[src/rtl/udp_packet_sender.sv]
// udp_packet_sender: IPv4/UDP TX framer on a 32-bit word stream with an ARP responder on the RX side
module udp_packet_sender #(
    parameter logic [47:0] SELF_MAC = 48'h002236EC0401,
    parameter logic [31:0] SELF_IP  = 32'h0A000014,
    parameter logic [47:0] DST_MAC  = 48'hFFFFFFFFFFFF,
    parameter logic [31:0] DST_IP   = 32'h0A000016,
    parameter logic [15:0] SRC_PORT = 16'h1122,
    parameter logic [15:0] DST_PORT = 16'h5152
) (
    input  logic        clk,
    input  logic        rst,
    input  logic        i_sync,
    input  logic [31:0] i_rx_data,
    input  logic        i_rx_sop,
    input  logic        i_rx_eop,
    input  logic        i_rx_vld,
    output logic        o_rx_rdy,
    input  logic [31:0] i_in_data,
    input  logic        i_in_vld,
    output logic        o_in_rdy,
    input  logic [15:0] i_udp_pkt_len,
    output logic [31:0] o_tx_data,
    output logic        o_tx_sop,
    output logic        o_tx_eop,
    output logic        o_tx_vld,
    input  logic        i_tx_rdy
);
    typedef enum logic [2:0] {IDLE, PREP, HDR, PAY, ARP} state_t;
    state_t state;
    logic [3:0]  idx, rx_idx, rx_cur;
    logic [15:0] len, len_in, tot_len, tot_len_in, udp_len, ip_id, csum;
    logic [13:0] pay_left;
    logic        sync_d, udp_pend, arp_pend, rx_ok, rx_ok_now, word_ok, arp_hit, hdr;
    logic [47:0] cap_sha, sha;
    logic [31:0] cap_spa, spa, word;
    logic [19:0] sum;
    logic [16:0] fold1;
    logic [15:0] fold2;

    assign len_in     = {i_udp_pkt_len[15:2], 2'b00};
    assign tot_len_in = 16'd28 + len_in;
    assign tot_len    = 16'd28 + len;
    assign udp_len    = 16'd8 + len;
    // Checksum field counts as zero; the result is latched in PREP together with the length.
    assign sum   = 20'h04500 + {4'h0, tot_len_in} + {4'h0, ip_id} + 20'h04000 + 20'h04011
                 + {4'h0, SELF_IP[31:16]} + {4'h0, SELF_IP[15:0]} + {4'h0, DST_IP[31:16]} + {4'h0, DST_IP[15:0]};
    assign fold1 = {1'b0, sum[15:0]} + {13'h0, sum[19:16]};
    assign fold2 = fold1[15:0] + {15'h0, fold1[16]};

    // RX word index restarts at sop; every ARP-relevant word must match for the frame to count.
    assign rx_cur    = i_rx_sop ? 4'd0 : rx_idx;
    assign word_ok   = rx_cur == 4'd3  ? i_rx_data[15:0] == 16'h0806 :
                       rx_cur == 4'd4  ? i_rx_data == 32'h00010800 :
                       rx_cur == 4'd5  ? i_rx_data == 32'h06040001 :
                       rx_cur == 4'd10 ? i_rx_data == SELF_IP : 1'b1;
    assign rx_ok_now = (i_rx_sop || rx_ok) && word_ok;
    // A request arriving while a reply is being sent is dropped so the reply fields stay intact.
    assign arp_hit   = i_rx_vld && i_rx_eop && rx_ok_now && rx_cur >= 4'd10 && state != ARP;

    assign hdr       = state == HDR || state == ARP;
    assign o_tx_vld  = state == PAY ? i_in_vld : hdr;
    assign o_tx_data = state == PAY ? i_in_data : hdr ? word : '0;
    assign o_tx_sop  = hdr && idx == 4'd0;
    assign o_tx_eop  = (hdr && idx == 4'd10 && (state == ARP || len == 16'd0)) || (state == PAY && pay_left == 14'd1);
    assign o_in_rdy  = state == PAY && i_tx_rdy;
    assign o_rx_rdy  = ~rst;

    // Header word table for the frame currently being sent.
    always_comb begin
        word = '0;
        if (state == ARP)
            case (idx)
                4'd0:    word = {16'h0000, sha[47:32]};
                4'd1:    word = sha[31:0];
                4'd2:    word = SELF_MAC[47:16];
                4'd3:    word = {SELF_MAC[15:0], 16'h0806};
                4'd4:    word = 32'h00010800;
                4'd5:    word = 32'h06040002;
                4'd6:    word = SELF_MAC[47:16];
                4'd7:    word = {SELF_MAC[15:0], SELF_IP[31:16]};
                4'd8:    word = {SELF_IP[15:0], sha[47:32]};
                4'd9:    word = sha[31:0];
                4'd10:   word = spa;
                default: word = '0;
            endcase
        else
            case (idx)
                4'd0:    word = {16'h0000, DST_MAC[47:32]};
                4'd1:    word = DST_MAC[31:0];
                4'd2:    word = SELF_MAC[47:16];
                4'd3:    word = {SELF_MAC[15:0], 16'h0800};
                4'd4:    word = {16'h4500, tot_len};
                4'd5:    word = {ip_id, 16'h4000};
                4'd6:    word = {16'h4011, csum};
                4'd7:    word = SELF_IP;
                4'd8:    word = DST_IP;
                4'd9:    word = {SRC_PORT, DST_PORT};
                4'd10:   word = {udp_len, 16'h0000};
                default: word = '0;
            endcase
    end

    // RX parser: track word index, capture sender fields, and latch them on a matching request.
    always_ff @(posedge clk or posedge rst) begin
        if (rst) begin
            rx_idx  <= '0;
            rx_ok   <= 1'b0;
            cap_sha <= '0;
            cap_spa <= '0;
            sha     <= '0;
            spa     <= '0;
        end else if (i_rx_vld) begin
            rx_idx <= rx_cur == 4'd15 ? rx_cur : rx_cur + 4'd1;
            rx_ok  <= rx_ok_now && !i_rx_eop;
            if (rx_cur == 4'd6) cap_sha[47:16] <= i_rx_data;
            if (rx_cur == 4'd7) {cap_sha[15:0], cap_spa[31:16]} <= i_rx_data;
            if (rx_cur == 4'd8) cap_spa[15:0] <= i_rx_data[31:16];
            if (arp_hit) begin
                sha <= cap_sha;
                spa <= cap_spa;
            end
        end
    end

    // TX sequencer: trigger detection, ARP-first arbitration and word stepping.
    always_ff @(posedge clk or posedge rst) begin
        if (rst) begin
            state    <= IDLE;
            idx      <= '0;
            len      <= '0;
            ip_id    <= '0;
            csum     <= '0;
            pay_left <= '0;
            sync_d   <= 1'b0;
            udp_pend <= 1'b0;
            arp_pend <= 1'b0;
        end else begin
            sync_d <= i_sync;
            if (i_sync && !sync_d)
                udp_pend <= 1'b1;
            else if (state == IDLE && !arp_pend && udp_pend)
                udp_pend <= 1'b0;
            if (arp_hit)
                arp_pend <= 1'b1;
            else if (state == IDLE)
                arp_pend <= 1'b0;
            case (state)
                IDLE: begin
                    idx   <= '0;
                    state <= arp_pend ? ARP : udp_pend ? PREP : IDLE;
                end
                PREP: begin
                    len      <= len_in;
                    csum     <= ~fold2;
                    pay_left <= len_in[15:2];
                    state    <= HDR;
                end
                HDR: if (i_tx_rdy) begin
                    idx <= idx == 4'd10 ? 4'd0 : idx + 4'd1;
                    if (idx == 4'd10) begin
                        state <= len == 16'd0 ? IDLE : PAY;
                        if (len == 16'd0) ip_id <= ip_id + 16'd1;
                    end
                end
                PAY: if (i_in_vld && i_tx_rdy) begin
                    pay_left <= pay_left - 14'd1;
                    if (pay_left == 14'd1) begin
                        state <= IDLE;
                        ip_id <= ip_id + 16'd1;
                    end
                end
                ARP: if (i_tx_rdy) begin
                    idx   <= idx == 4'd10 ? 4'd0 : idx + 4'd1;
                    state <= idx == 4'd10 ? IDLE : ARP;
                end
                default: state <= IDLE;
            endcase
        end
    end
endmodule

[config.mk]
export PLATFORM = asap7
export DESIGN_NAME = udp_packet_sender
export DESIGN_NICKNAME = d
export VERILOG_FILES = /design/src/rtl/udp_packet_sender.sv
export SDC_FILE = /design/constraint.sdc
export NUM_CORES = 1
export LEC_CHECK = 0
export BUFFER_PORTS_ARGS = -buffer_cell BUFx4_ASAP7_75t_R
export CAP_MARGIN = 40
export CORE_UTILIZATION = 56
export CORNER = WC
export DETAILED_ROUTE_END_ITERATION = 10
export PLACE_DENSITY = 0.8
export SYNTH_ARGS = -nofsm -noshare
export SYNTH_HDL_FRONTEND = slang
export SYNTH_SLANG_ARGS = --single-unit
export TNS_END_PERCENT = 1
[constraint.sdc]
# times in ps, capacitances in fF
create_clock -name clk -period 1540 [get_ports clk]
set_input_delay 308 -clock clk [delete_from_list [all_inputs] [get_ports clk]]
set_output_delay 308 -clock clk [all_outputs]
set_load 10 [all_outputs]
Word-level counts from Yosys, hierarchy flattened

Cells that the tools add are included.

Eq/ne operators: 35
Reductions and logical operators: 41
Add/subtract/negate cells: 17
Order comparisons: 1
Mux-type cells: 37
Bitwise gates (word level): 2

Operators by type and width:

| cell                                                                    | number |
|---|---|
| 32-bit case mux with 11 select lines                                    | 1 |
| 32-bit case mux with 9 select lines                                     | 1 |
| 32-bit two-way mux                                                      | 3 |
| 16-bit two-way mux                                                      | 5 |
| 20-bit by 12-bit adder with 20-bit output, second input constant        | 2 |
| 20-bit by 5-bit adder with 20-bit output, second input constant         | 2 |
| 5-bit by 16-bit adder with 16-bit output, first input constant          | 2 |
| 32-bit by 17-bit equality test with 1-bit output, second input constant | 1 |
| 32-bit by 27-bit equality test with 1-bit output, second input constant | 1 |
| 32-bit by 28-bit equality test with 1-bit output, second input constant | 1 |
| 4-bit by 3-bit equality test with 1-bit output, second input constant   | 8 |
| 16-bit case mux with 2 select lines                                     | 1 |
| 14-bit case mux with 2 select lines                                     | 1 |
| 4-bit equality test, second input constant                              | 6 |
| 3-bit two-way mux                                                       | 7 |
| 19-bit by 15-bit adder with 20-bit output, second input constant        | 1 |
| 18-bit by 15-bit adder with 19-bit output, second input constant        | 1 |
| 17-bit by 16-bit adder with 18-bit output                               | 1 |
| 15-bit by 16-bit adder with 17-bit output, first input constant         | 1 |
| 16-bit by 4-bit adder with 17-bit output                                | 1 |
| 16-bit by 1-bit adder with 16-bit output                                | 1 |
| 16-bit by 1-bit adder with 16-bit output, second input constant         | 1 |
| 4-bit by 16-bit adder with 16-bit output, first input constant          | 1 |
| 16-bit by 12-bit equality test with 1-bit output, second input constant | 1 |
| 31 further kinds                                                        | 82 |

Flip-flop bits (word level): 235
Output and inout bits: 37

Depth between registers and ports, before layout

Gate-level depths: netlist of run 1.

Depth after elaboration: 12
Mapped depth: 27
Gate-level depth less buffers: 26

Least setup slack after synthesis of run 1

OpenSTA, ideal clock, no wires.

Path kind: input to output
Start: input rst
End: output o_rx_rdy
Path slack: -199.9 ps
Cell stages on the path: 1
Data required time: 1,232.0 ps
Data arrival time: 1,431.9 ps
Buffers on the path: 0
Cell sequence: INVx1

Cells in the longest elaborated chain, start to end: 1

Ends and longest elaborated chain:

| element            | line | RTL |
|---|---|---|
| start: declaration | 11   | `input logic rst,` |
| 1-bit inverter     | 66   | `assign o_rx_rdy = ~rst;` |
| end: declaration   | 17   | `output logic o_rx_rdy,` |

Every way passes these cells.

Worst setup path in the final report of run 1

Start: input i_udp_pkt_len[3]
End: register csum[15]

Cells in the longest elaborated chain, start to end: 12

Ends and longest elaborated chain:

| element                                   | line | RTL |
|---|---|---|
| start: declaration                        | 21   | `input logic [15:0] i_udp_pkt_len,` |
| 5-bit by 16-bit adder with 16-bit output  | 41   | `assign tot_len_in = 16'd28 + len_in;` |
| 15-bit by 16-bit adder with 17-bit output | 45   | `assign sum = 20'h04500 + {4'h0, tot_len_in} + {4'h0, ip_id} + 20'h04000 + 20'h04011` |
| 17-bit by 16-bit adder with 18-bit output | 45   |  |
| 18-bit by 15-bit adder with 19-bit output | 45   |  |
| 19-bit by 15-bit adder with 20-bit output | 45   |  |
| 20-bit by 12-bit adder with 20-bit output | 46   | `+ {4'h0, SELF_IP[31:16]} + {4'h0, SELF_IP[15:0]} + {4'h0, DST_IP[31:16]} + {4'h0, DST_IP[15:0]};` |
| 20-bit by 5-bit adder with 20-bit output  | 46   |  |
| 20-bit by 12-bit adder with 20-bit output | 46   |  |
| 20-bit by 5-bit adder with 20-bit output  | 46   |  |
| 16-bit by 4-bit adder with 17-bit output  | 47   | `assign fold1 = {1'b0, sum[15:0]} + {13'h0, sum[19:16]};` |
| 16-bit by 1-bit adder with 16-bit output  | 48   | `assign fold2 = fold1[15:0] + {15'h0, fold1[16]};` |
| 16-bit inverter                           | 154  | `csum <= ~fold2;` |
| end signal: assignment                    | 154  |  |
| end: declaration                          | 31   | `logic [15:0] len, len_in, tot_len, tot_len_in, udp_len, ip_id, csum;` |

Every way passes these cells.
A chain may end at the register's enable or synchronous reset.

==> results of run 1 <==
[stage by stage]
| stage | cell area [um^2] | setup WS (ps) | util [%] | power [mW] | hold slack, ps |
|---|---|---|---|---|---|
| floorplan | 237 | 68.6 | - | 0.523 | 77.8 |
| global placement | 245 | 46.3 | 61.0 | 0.567 | 81.8 |
| detailed placement | 245 | 29.2 | 61.0 | 0.570 | 82.7 |
| CTS | 253 | 183 | 62.9 | 0.692 | 82.6 |
| global route | 253 | 147 | 62.9 | 0.713 | 84.1 |
| finish | 253 | 170 | 62.9 | 0.694 | 81.9 |
[metal layers]
metal / up-vias / share of wire (%)
M4: 176 / 11
M2: 9008 / 31
M5: 0 / 4.3
M7: - / 0
M3: 1109 / 53
M6: 0 / 0
M1: 5871 / -
[cell usage after synthesis (all sizes together)]
master / count / area (um^2)
OR3: 56 / 4.91
AO222: 1 / 0.175
AOI22: 3 / 0.437
AOI211: 7 / 1.22
AO211: 5 / 1.17
INV: 86 / 3.78
AND4: 17 / 1.74
AO21: 79 / 6.91
FA: 3 / 0.612
NAND2: 139 / 12.2
AND3: 51 / 4.58
AO33: 1 / 0.146
OAI21: 36 / 4.20
AO221: 32 / 4.67
AO31: 10 / 2.33
NOR2: 39 / 3.41
DFFASRHQN: 235 / 89.1
AO32: 31 / 3.62
OA22: 8 / 1.17
MAJ: 4 / 0.525
AOI21: 94 / 11.0
BUF: 144 / 10.9
OR2: 35 / 3.06
XNOR2: 55 / 8.82
AND2: 124 / 10.8
NOR3: 6 / 0.962
OA211: 17 / 1.98
OA222: 3 / 0.525
NAND3: 8 / 1.28
AND5: 13 / 1.52
OR5: 12 / 1.40
OAI22: 19 / 2.77
AOI221: 3 / 0.612
TIEHI: 1 / 0.0437
OR4: 24 / 2.45
AO22: 11 / 1.46
XOR2: 32 / 5.13
OA221: 1 / 0.233
OA21: 146 / 14.9
OA31: 2 / 0.437
[flip-flops by register name, summed over array words and instances (netlist names), 3 cells and up]
| name | count |
|---|---|
| state | 3 |
| ip_id | 16 |
| cap_spa | 32 |
| csum | 16 |
| spa | 32 |
| len | 14 |
| idx | 4 |
| cap_sha | 48 |
| rx_idx | 4 |
| pay_left | 14 |
| sha | 48 |
[layout make-up]
class / count / area share [%]
timing repair buffer: 141 / 5.54
tie: 235 / 4.07
multi-input combinational: 1127 / 48.8
tap: 148 / 1.71
clock buffer: 46 / 2.90
sequential: 235 / 35.3
inverter: 86 / 1.52
clock inverter: 5 / 0.150
[cell families after synthesis]
group           after synthesis
simple gates                524
compound gates              509
flops                       235
buf+inv                     230
xor+xnor                     87
fa+ha+maj                     7
other cells                   1
[critical path, delay by kind of cell]
family	cells	cell delay [ps]
AO/OA/AOI/OAI	9	360
XOR/XNOR	2	114
adder cells (fa/ha/maj)	3	145
buffers and inverters	4	135
AND/OR/NAND/NOR	9	414
[power by group through the flow]
stage                     Clock [mW]  Sequential (mW)  Combinational (mW)
after global placement             0            0.235               0.331
final                          0.122            0.234               0.338
after global routing           0.128            0.237               0.348
after floorplan                    0            0.222               0.301
after detailed placement           0            0.236               0.334
after CTS                      0.123            0.234               0.335
[final timing paths]
| kind | start | end | cells after the start | slack, ps |
|---|---|---|---|---|
| setup / recovery | i_udp_pkt_len[3] | csum[15]$_DFFE_PP0P_ | 27 | 170 |
| hold / removal | spa[14]$_DFFE_PP0P_ | spa[14]$_DFFE_PP0P_ | 1 | 82 |
| setup reg to reg | ip_id[3]$_DFFE_PP0P_ | csum[15]$_DFFE_PP0P_ | 26 | 242 |
| hold reg to reg | spa[14]$_DFFE_PP0P_ | spa[14]$_DFFE_PP0P_ | 1 | 82 |
| max in group asynchronous | rst | sha[23]$_DFFE_PP0P_ | 3 | 1107 |
| min in group asynchronous | rst | cap_spa[12]$_DFFE_PP0P_ | 2 | 209 |
==> impl_results.md, run 1 <==
- Number of global-route vias before repair: roughly 15,000
- Area Overhead vs Synth: 11.2%
- Largest net degree at the start of global routing: 75
- Synth warn: 1
- M2 wire length: ~1600 um
- Root Driver: BUFx4
- P per Cell Area: roughly 2700 nW/um^2
- LEAKAGE: approximately 2600 nW
- IO Pins: 125
- First-pass GRT wire length: between 7000 and 8000 um
- Register share of total power: approximately a third
- Net Switching: ~270 uW
- Fin Setup TNS: 0 ps
- Compound-Gate Fraction of Synth Area: 26.4%
- Max cap viols: 0
- Die area: about 500 um^2
- ANT nets after route: 0
- Worst Clk Skew: between 10 and 15 ps
- Crit path required time: around 1700 ps
- First-pass DRT Iterations: 4
- Maximum clock rate: approximately 730 MHz
- Outcome: finished clean
- Post-route clock period utilization: 88.9%
- HPWL Detailed: 3780 um
- M2 Use GR: 26.8%
- Post-CTS setup buffers: 0
- Buffers on Ports: about 120
- Vias: between 15,000 and 20,000
- Slew headroom: between 10% and 20%
- Post-synthesis xor/xnor area fraction: under 10%
- Clock insertion delay at the later pin of the skew report: about 150 ps
- Adder-cell area share of the yosys netlist: less than 1%
- Fin. Hold Viols: 0
- Unrepaired setup endpoints after global routing: false
- Post-CTS Resized: 0
- Top cell by count, worst path: AO21x1
- Die height: between 20 and 25 um
- Sequential fraction of the synthesis area: between 30% and 40%
- Avg Cell Area, Syn: between 0.1 and 0.15 um^2
- Clock share of power: between 10% and 20%
- Hold Path Class: reg -> reg
- DRC violations left: 0
- DP Cell Count: between 1,500 and 2,000
- Core footprint: 401 um^2
- Layout cell share with drive strength beyond 1: roughly a third
- Busiest layer in global routing: M3
- # fillers: around 2,100
- GR Overflow Total: 0
- CP Class: in -> reg
- Post-Layout Cell Count: between 2,000 and 2,500
- Simple logic cell fraction of the synthesized area: between 20% and 30%
- Die Width: approximately 22 um
- Worst Path Max Fanout: 9
- Syn Inst Count: 1,593
- Least-Margin Pin Slew: between 200 and 300 ps
- Yosys cell types: between 40 and 50
- Clock Pin Slew Worst Setup and Hold Paths: approximately 24 ps
- Via/cell ratio: approximately 8
- Critical path arrival: around 1500 ps
- DR WL M4: between 500 and 600 um
- Internal: ~420 uW
- Fin. max-slew vios: 0
- GP Congestion: approximately 0.61
- M4 Use GR: approximately 2.3%
- H-tree Lvls: 1
- #FFs+latches synth: 235
- M3 WL: approximately 2700 um
- Row count: 74
- Min Tclk post-route: ~1400 ps
- Initial core utilization: between 50% and 60%
- Clock sinks: 235
- Combined area of the multi-input logic cells: 123 um^2
- Gr usage total: ~12%
- FF+latch area: between 80 and 90 um^2
- Maximum root-to-sink buffer count: 3
- WL/cell: around 2.5 um
- Cts hold-fix bufs: 0
- Commonest cells after routing, fill and taps aside: DFFASRHQNx1 (235), TIEHIx1 (235), OA21x2 (146), NAND2x1 (139), BUFx4 (125)
- M3 Track Usage GR: 27.3%
- CTS Buf Count: 29
- Delay of the slowest cell on the worst path: between 70 and 80 ps
- Startpoint Class: input port
- Largest family of logic cells by synthesized area: compound AO/OA/AOI/OAI gates
- Drt initial violations: roughly 480
- WL final: 5010 um
- Synth Cell Area: ~230 um^2
- Antenna diode count: 0
- Slowest cell on the critical path: OR4x1
- Element type at the critical path end: flip-flop
- CTS tree: built
- Layout Nets: slightly below 2,000
- Switching part of the total power: between 30 and 40%
- Comb pwr share: between 40% and 50%
- Peak supply drop: between 1 and 1.5 mV
- Final setup viols: 0
No activity file was read; power rests on OpenSTA's default activity.
==> run 2: changes to the inputs <==
--- a/config.mk
+++ b/config.mk
@@ -10,7 +10,7 @@
 export CORE_UTILIZATION = 56
 export CORNER = WC
 export DETAILED_ROUTE_END_ITERATION = 10
-export PLACE_DENSITY = 0.8
+export PLACE_DENSITY = 0.85
 export SYNTH_ARGS = -nofsm -noshare
 export SYNTH_HDL_FRONTEND = slang
 export SYNTH_SLANG_ARGS = --single-unit
==> run 2 against run 1 <==
  * Combinational power about the same
  * Critical endpoint unchanged
  * Utilization about the same
  * Fmax increased by 0.61%
  * Sequential power about the same
  * Highest routed layer is now M6
==> impl_results.md, run 2 (synthesis gave the netlist of run 1 again) <==
- Outcome: finished clean
- Fin. Hold Viols: 0
- Least-Margin Pin Slew: approximately 270 ps
- Peak supply drop: 1.04 mV
- Max cap viols: 0
- Row count: between 70 and 80
- Startpoint Class: input port
- Switching part of the total power: 39.3%
- Crit path required time: 1656 ps
- Post-CTS setup buffers: 0
- Reg2reg start: ip_id[3]$_DFFE_PP0P_
- CP Capture Point: csum[15]$_DFFE_PP0P_
- Drt initial violations: a little over 500
- Unrepaired setup endpoints after global routing: false
- CP Class: in -> reg
- Top Registers: cap_sha: 48 flops, sha: 48 flops
- Worst setup startpoint: i_udp_pkt_len[3]
- CTS tree: built
- WL final: 5080 um
- Maximum clock rate: 735 MHz
- Initial core utilization: roughly 57%
- DR WL M4: approximately 600 um
- ANT nets after route: 0
- Net Switching: 274 uW
- Cts hold-fix bufs: 0
- Die Width: ~22 um
- Buffers on Ports: approximately 120
- Worst Clk Skew: about 15 ps
- First-pass GRT wire length: a little under 8000 um
- Fin Setup TNS: 0 ps
- Reg-to-reg endpoint: csum[15]$_DFFE_PP0P_
- Critical path arrival: approximately 1500 ps
- Die area: approximately 490 um^2
- Antenna diode count: 0
- Fin. max-slew vios: 0
- Comb pwr share: 48.6%
- Worst Path Max Fanout: 9
- Vias: between 15,000 and 20,000
- Commonest cells after routing, fill and taps aside: DFFASRHQNx1 (235), TIEHIx1 (235), OA21x2 (146), NAND2x1 (139), BUFx4 (125)
- Maximum root-to-sink buffer count: 3
- Layout cell share with drive strength beyond 1: roughly 34%
- Via/cell ratio: 8.17
- Root Driver: BUFx4
- Clock insertion delay at the later pin of the skew report: 156 ps
- HPWL Detailed: approximately 3800 um
- Largest net degree at the start of global routing: 88
- Min Tclk post-route: about 1400 ps
- Post-Layout Cell Count: just over 2,000
- Die height: 22.1 um
- Post-route clock period utilization: just under 90%
- Core footprint: approximately 400 um^2
- R2R cell count: 26
- LEAKAGE: 2640 nW
- IO Pins: around 130
- P per Cell Area: about 2800 nW/um^2
- Flop-to-flop setup slack: around 250 ps
- GR Overflow Total: 0
- Final setup viols: 0
- CTS Buf Count: 29
- H-tree Lvls: 1
- Area Overhead vs Synth: 11.2%
- M3 WL: 2680 um
- Clock sinks: roughly 240
- Slew headroom: between 15 and 20%
- Layout Nets: 1,946
- Register share of total power: about a third
- Element type at the critical path end: flip-flop
- Clock Pin Slew Worst Setup and Hold Paths: around 24 ps
- Gr usage total: between 10 and 15%
- Hold Path Class: reg -> reg
- DRC violations left: 0
- M2 wire length: 1580 um
- Post-CTS Resized: 0
- DP Cell Count: ~2,000
- GP Congestion: roughly 0.61
- Number of global-route vias before repair: between 10,000 and 15,000
- Internal: approximately 420 uW
- WL/cell: about 2.5 um
- Clock share of power: ~18%
- First-pass DRT Iterations: 4
## run 2: cell types whose count changed in the layout (fill, tap and decap cells not counted), sizes merged
| cell | change |
|---|---|
| INV | -3 |
| BUF | +5 |
## run 2: critical path: stages
cell	delay [ps]
BUFx4	46
XNOR2x2	56
INVx1	15
AND3x1	25
AO21x1	33
AO21x1	36
FAx1	57
INVx1	36
FAx1	53
INVx1	39
OR2x2	42
AO21x1	36
AO31x2	41
AO211x2	50
AND3x1	39
AO32x1	54
OAI21x1	27
AND2x2	40
FAx1	35
OR4x1	72
OR2x2	51
OR3x1	50
NOR3x1	48
AND5x1	72
XNOR2x2	57
NAND2x1	15
OA21x2	39
## run 2: how the worst min path moves through the flow
stage | endpoint | depth (start not counted) | from
floorplan | rx_ok$_DFFE_PP0P_ | 1 | rx_ok$_DFFE_PP0P_
global placement | rx_ok$_DFFE_PP0P_ | 1 | rx_ok$_DFFE_PP0P_
detailed placement | rx_ok$_DFFE_PP0P_ | 1 | rx_ok$_DFFE_PP0P_
CTS | rx_ok$_DFFE_PP0P_ | 1 | rx_ok$_DFFE_PP0P_
global route | rx_ok$_DFFE_PP0P_ | 1 | rx_ok$_DFFE_PP0P_
finish | rx_ok$_DFFE_PP0P_ | 1 | rx_ok$_DFFE_PP0P_
## run 2: cell type report
cell class,count,area [um^2]
fillers,1949,149
tie cells,235,10.3
clock inverters,2,0.204
multi-input cells,1127,123
inverters,86,3.85
repair buffers,141,14.1
clock buffers,51,7.57
flip-flops and latches,235,89.1
well taps,148,4.32
## run 2: power groups by stage
stage          Combinational, mW  Clock [mW]  Sequential [mW]
3_3_place_gp               0.331           0            0.236
4_1_cts                    0.336       0.123            0.234
5_1_grt                    0.349       0.128            0.237
6_report                   0.338       0.123            0.235
2_1_floorplan              0.301           0            0.222
3_5_place_dp               0.335           0            0.236
## run 2: through the flow
stage	util, %	setup slack, ps	total power [mW]	hold WS (ps)	instance area, um^2
after floorplan	-	68.6	0.523	77.8	237
after global placement	61.0	49.5	0.567	80.4	245
after detailed placement	61.0	30.9	0.571	82.3	245
after CTS	63.0	186	0.693	81.9	253
after global routing	63.0	140	0.714	84.1	253
final	63.0	179	0.696	81.9	253
## run 2: per-layer routing
layer	up-vias	share of wire [%]	track usage [%]
M5	4	4.1	3.14
M7	-	0	0
M6	0	0.020	0
M4	184	12	2.11
M3	1301	53	27.3
M1	5873	-	-
M2	9173	31	27.9
==> run 3: changes to the inputs <==
--- a/config.mk
+++ b/config.mk
@@ -7,6 +7,8 @@
 export LEC_CHECK = 0
 export BUFFER_PORTS_ARGS = -buffer_cell BUFx4_ASAP7_75t_R
 export CAP_MARGIN = 40
+export CORE_ASPECT_RATIO = 1.4
+export CORE_MARGIN = 1.2
 export CORE_UTILIZATION = 56
 export CORNER = WC
 export DETAILED_ROUTE_END_ITERATION = 10
==> run 3 against run 2 <==
  * Hold slack worse by 0.53 ps
  * Clock skew down 4.2 ps
  * Clock-buffer cell count down 33
  * Utilization about the same
  * Sequential power about the same
  * Sequential cell count unchanged
  * Largest power group unchanged
==> impl_results.md, run 3 (synthesis gave the netlist of run 1 again) <==
- Antenna diode count: 0
- Peak supply drop: ~1 mV
- Buf/Inv on CP: 4
- Largest net degree at the start of global routing: 83
- Clock insertion delay at the later pin of the skew report: around 120 ps
- Outcome: finished clean
- M2 wire length: roughly 1500 um
- Clock Pin Slew Worst Setup and Hold Paths: between 20 and 30 ps
- Top Registers: cap_sha: 48 flops, sha: 48 flops
- WL/cell: approximately 2.5 um
- Fin Setup TNS: 0 ps
- Post-CTS setup buffers: 0
- Drt initial violations: 416
- Maximum clock rate: between 700 and 800 MHz
- M3 WL: roughly 2700 um
- Gr usage total: a little under an eighth
- IO Pins: 125
- CP Capture Point: csum[15]$_DFFE_PP0P_
- CTS tree: built
- Row count: 87
- Root Driver: BUFx8
- Net Switching: between 200 and 300 uW
- Buffers on Ports: approximately 120
- R2R cell count: 26
- Final core occ: 63.0%
- WL final: slightly above 5000 um
- Max cap viols: 0
- Hold Path Class: reg -> reg
- Initial core utilization: about 57%
- Area Overhead vs Synth: 10.4%
- Critical path arrival: 1489 ps
- CTS Buf Count: 14
- Slew headroom: roughly 6.0%
- Reg-to-reg endpoint: csum[15]$_DFFE_PP0P_
- Element type at the critical path end: flip-flop
- Die area: around 510 um^2
- P per Cell Area: 2690 nW/um^2
- Die Width: 19.4 um
- Register share of total power: 34.8%
- ANT nets after route: 0
- Startpoint Class: input port
- Reg2reg start: ip_id[3]$_DFFE_PP0P_
- Delay of the slowest cell on the worst path: between 70 and 80 ps
- GP Congestion: around 0.6
- Worst Clk Skew: between 10 and 15 ps
- Vias: approximately 16,000
- HPWL Detailed: approximately 3800 um
- DR WL M4: 569 um
- Maximum root-to-sink buffer count: 3
- Comb pwr share: between 50% and 60%
- Clock sinks: roughly 240
- Critical path depth in cells: 27
- Worst setup startpoint: i_udp_pkt_len[3]
- Largest delay share family, worst path: simple AND/OR/NAND/NOR gates
- LEAKAGE: between 2000 and 3000 nW
- Post-route clock period utilization: approximately nine tenths
- Internal: between 400 and 500 uW
- DRC violations left: 0
- First-pass DRT Iterations: 4
- GR Overflow Total: 0
- Layout cell share with drive strength beyond 1: 33.0%
- Commonest cells after routing, fill and taps aside: DFFASRHQNx1 (235), TIEHIx1 (235), OA21x2 (146), NAND2x1 (139), AND2x2 (124)
- Cts hold-fix bufs: 0
- Least-Margin Pin Slew: between 300 and 400 ps
- CP Class: in -> reg
- First-pass GRT wire length: 7870 um
- Number of global-route vias before repair: between 10,000 and 15,000
- H-tree Lvls: 1
- Switching part of the total power: around 40%
- Min Tclk post-route: 1406 ps
- Via/cell ratio: between 8 and 9
- Clock share of power: roughly 15%
- Die height: 26.2 um
- Flop-to-flop setup slack: approximately 240 ps
- Final setup viols: 0
- Slowest cell on the critical path: AND5x1
- Post-CTS Resized: 0
- Unrepaired setup endpoints after global routing: false
- Fin. max-slew vios: 0
- Fin. Hold Viols: 0
- Layout Nets: between 1,500 and 2,000
- Worst Path Max Fanout: 9
- Crit path required time: 1623 ps
- Core footprint: around 400 um^2
==> run 3: metrics by stage <==
stage          cells  worst slack, ps  power, mW  hold WS, ps  instance area (um^2)
6_report        2016              134      0.676         81.4                   251
3_3_place_gp    1995             49.0      0.568         80.3                   245
4_1_cts         2016              144      0.673         83.0                   251
5_1_grt         2016              106      0.693         84.7                   251
3_5_place_dp    1995             29.0      0.572         83.2                   245
2_1_floorplan   1827             68.6      0.523         77.8                   237
==> run 3: power groups by stage <==
stage / clock network [mW] / registers (mW) / logic (mW)
finish: 0.102 / 0.235 / 0.339
global placement: 0 / 0.236 / 0.332
detailed placement: 0 / 0.237 / 0.335
CTS: 0.103 / 0.234 / 0.336
global route: 0.107 / 0.237 / 0.349
floorplan: 0 / 0.222 / 0.301
==> run 3: worst min path at each step <==
stage	startpoint	endpoint	cells past startpoint
6_report	spa[24]$_DFFE_PP0P_	spa[24]$_DFFE_PP0P_	1
5_1_grt	spa[24]$_DFFE_PP0P_	spa[24]$_DFFE_PP0P_	1
4_1_cts	spa[8]$_DFFE_PP0P_	spa[8]$_DFFE_PP0P_	1
3_5_place_dp	spa[8]$_DFFE_PP0P_	spa[8]$_DFFE_PP0P_	1
3_3_place_gp	rx_ok$_DFFE_PP0P_	rx_ok$_DFFE_PP0P_	1
2_1_floorplan	rx_ok$_DFFE_PP0P_	rx_ok$_DFFE_PP0P_	1
==> run 3: routing by layer <==
metal  global-route usage [%]  up-vias  part of all wire, %
M7                          0        -                    0
M6                          0        0                    0
M5                       4.06        0                  5.1
M4                       1.75      177                   11
M3                       26.5     1206                   54
M2                       24.6     8947                   30
M1                          -     5820                    -
==> run 3: cell type report <==
cell class	instances	area, um^2
Multi-Input combinational cell	1127	123
Clock buffer	18	4.93
Fill cell	1941	147
Tie cell	235	10.3
Inverter	86	3.85
Timing Repair Buffer	138	13.8
Sequential cell	235	89.1
Clock inverter	3	0.525
Tap cell	174	5.07
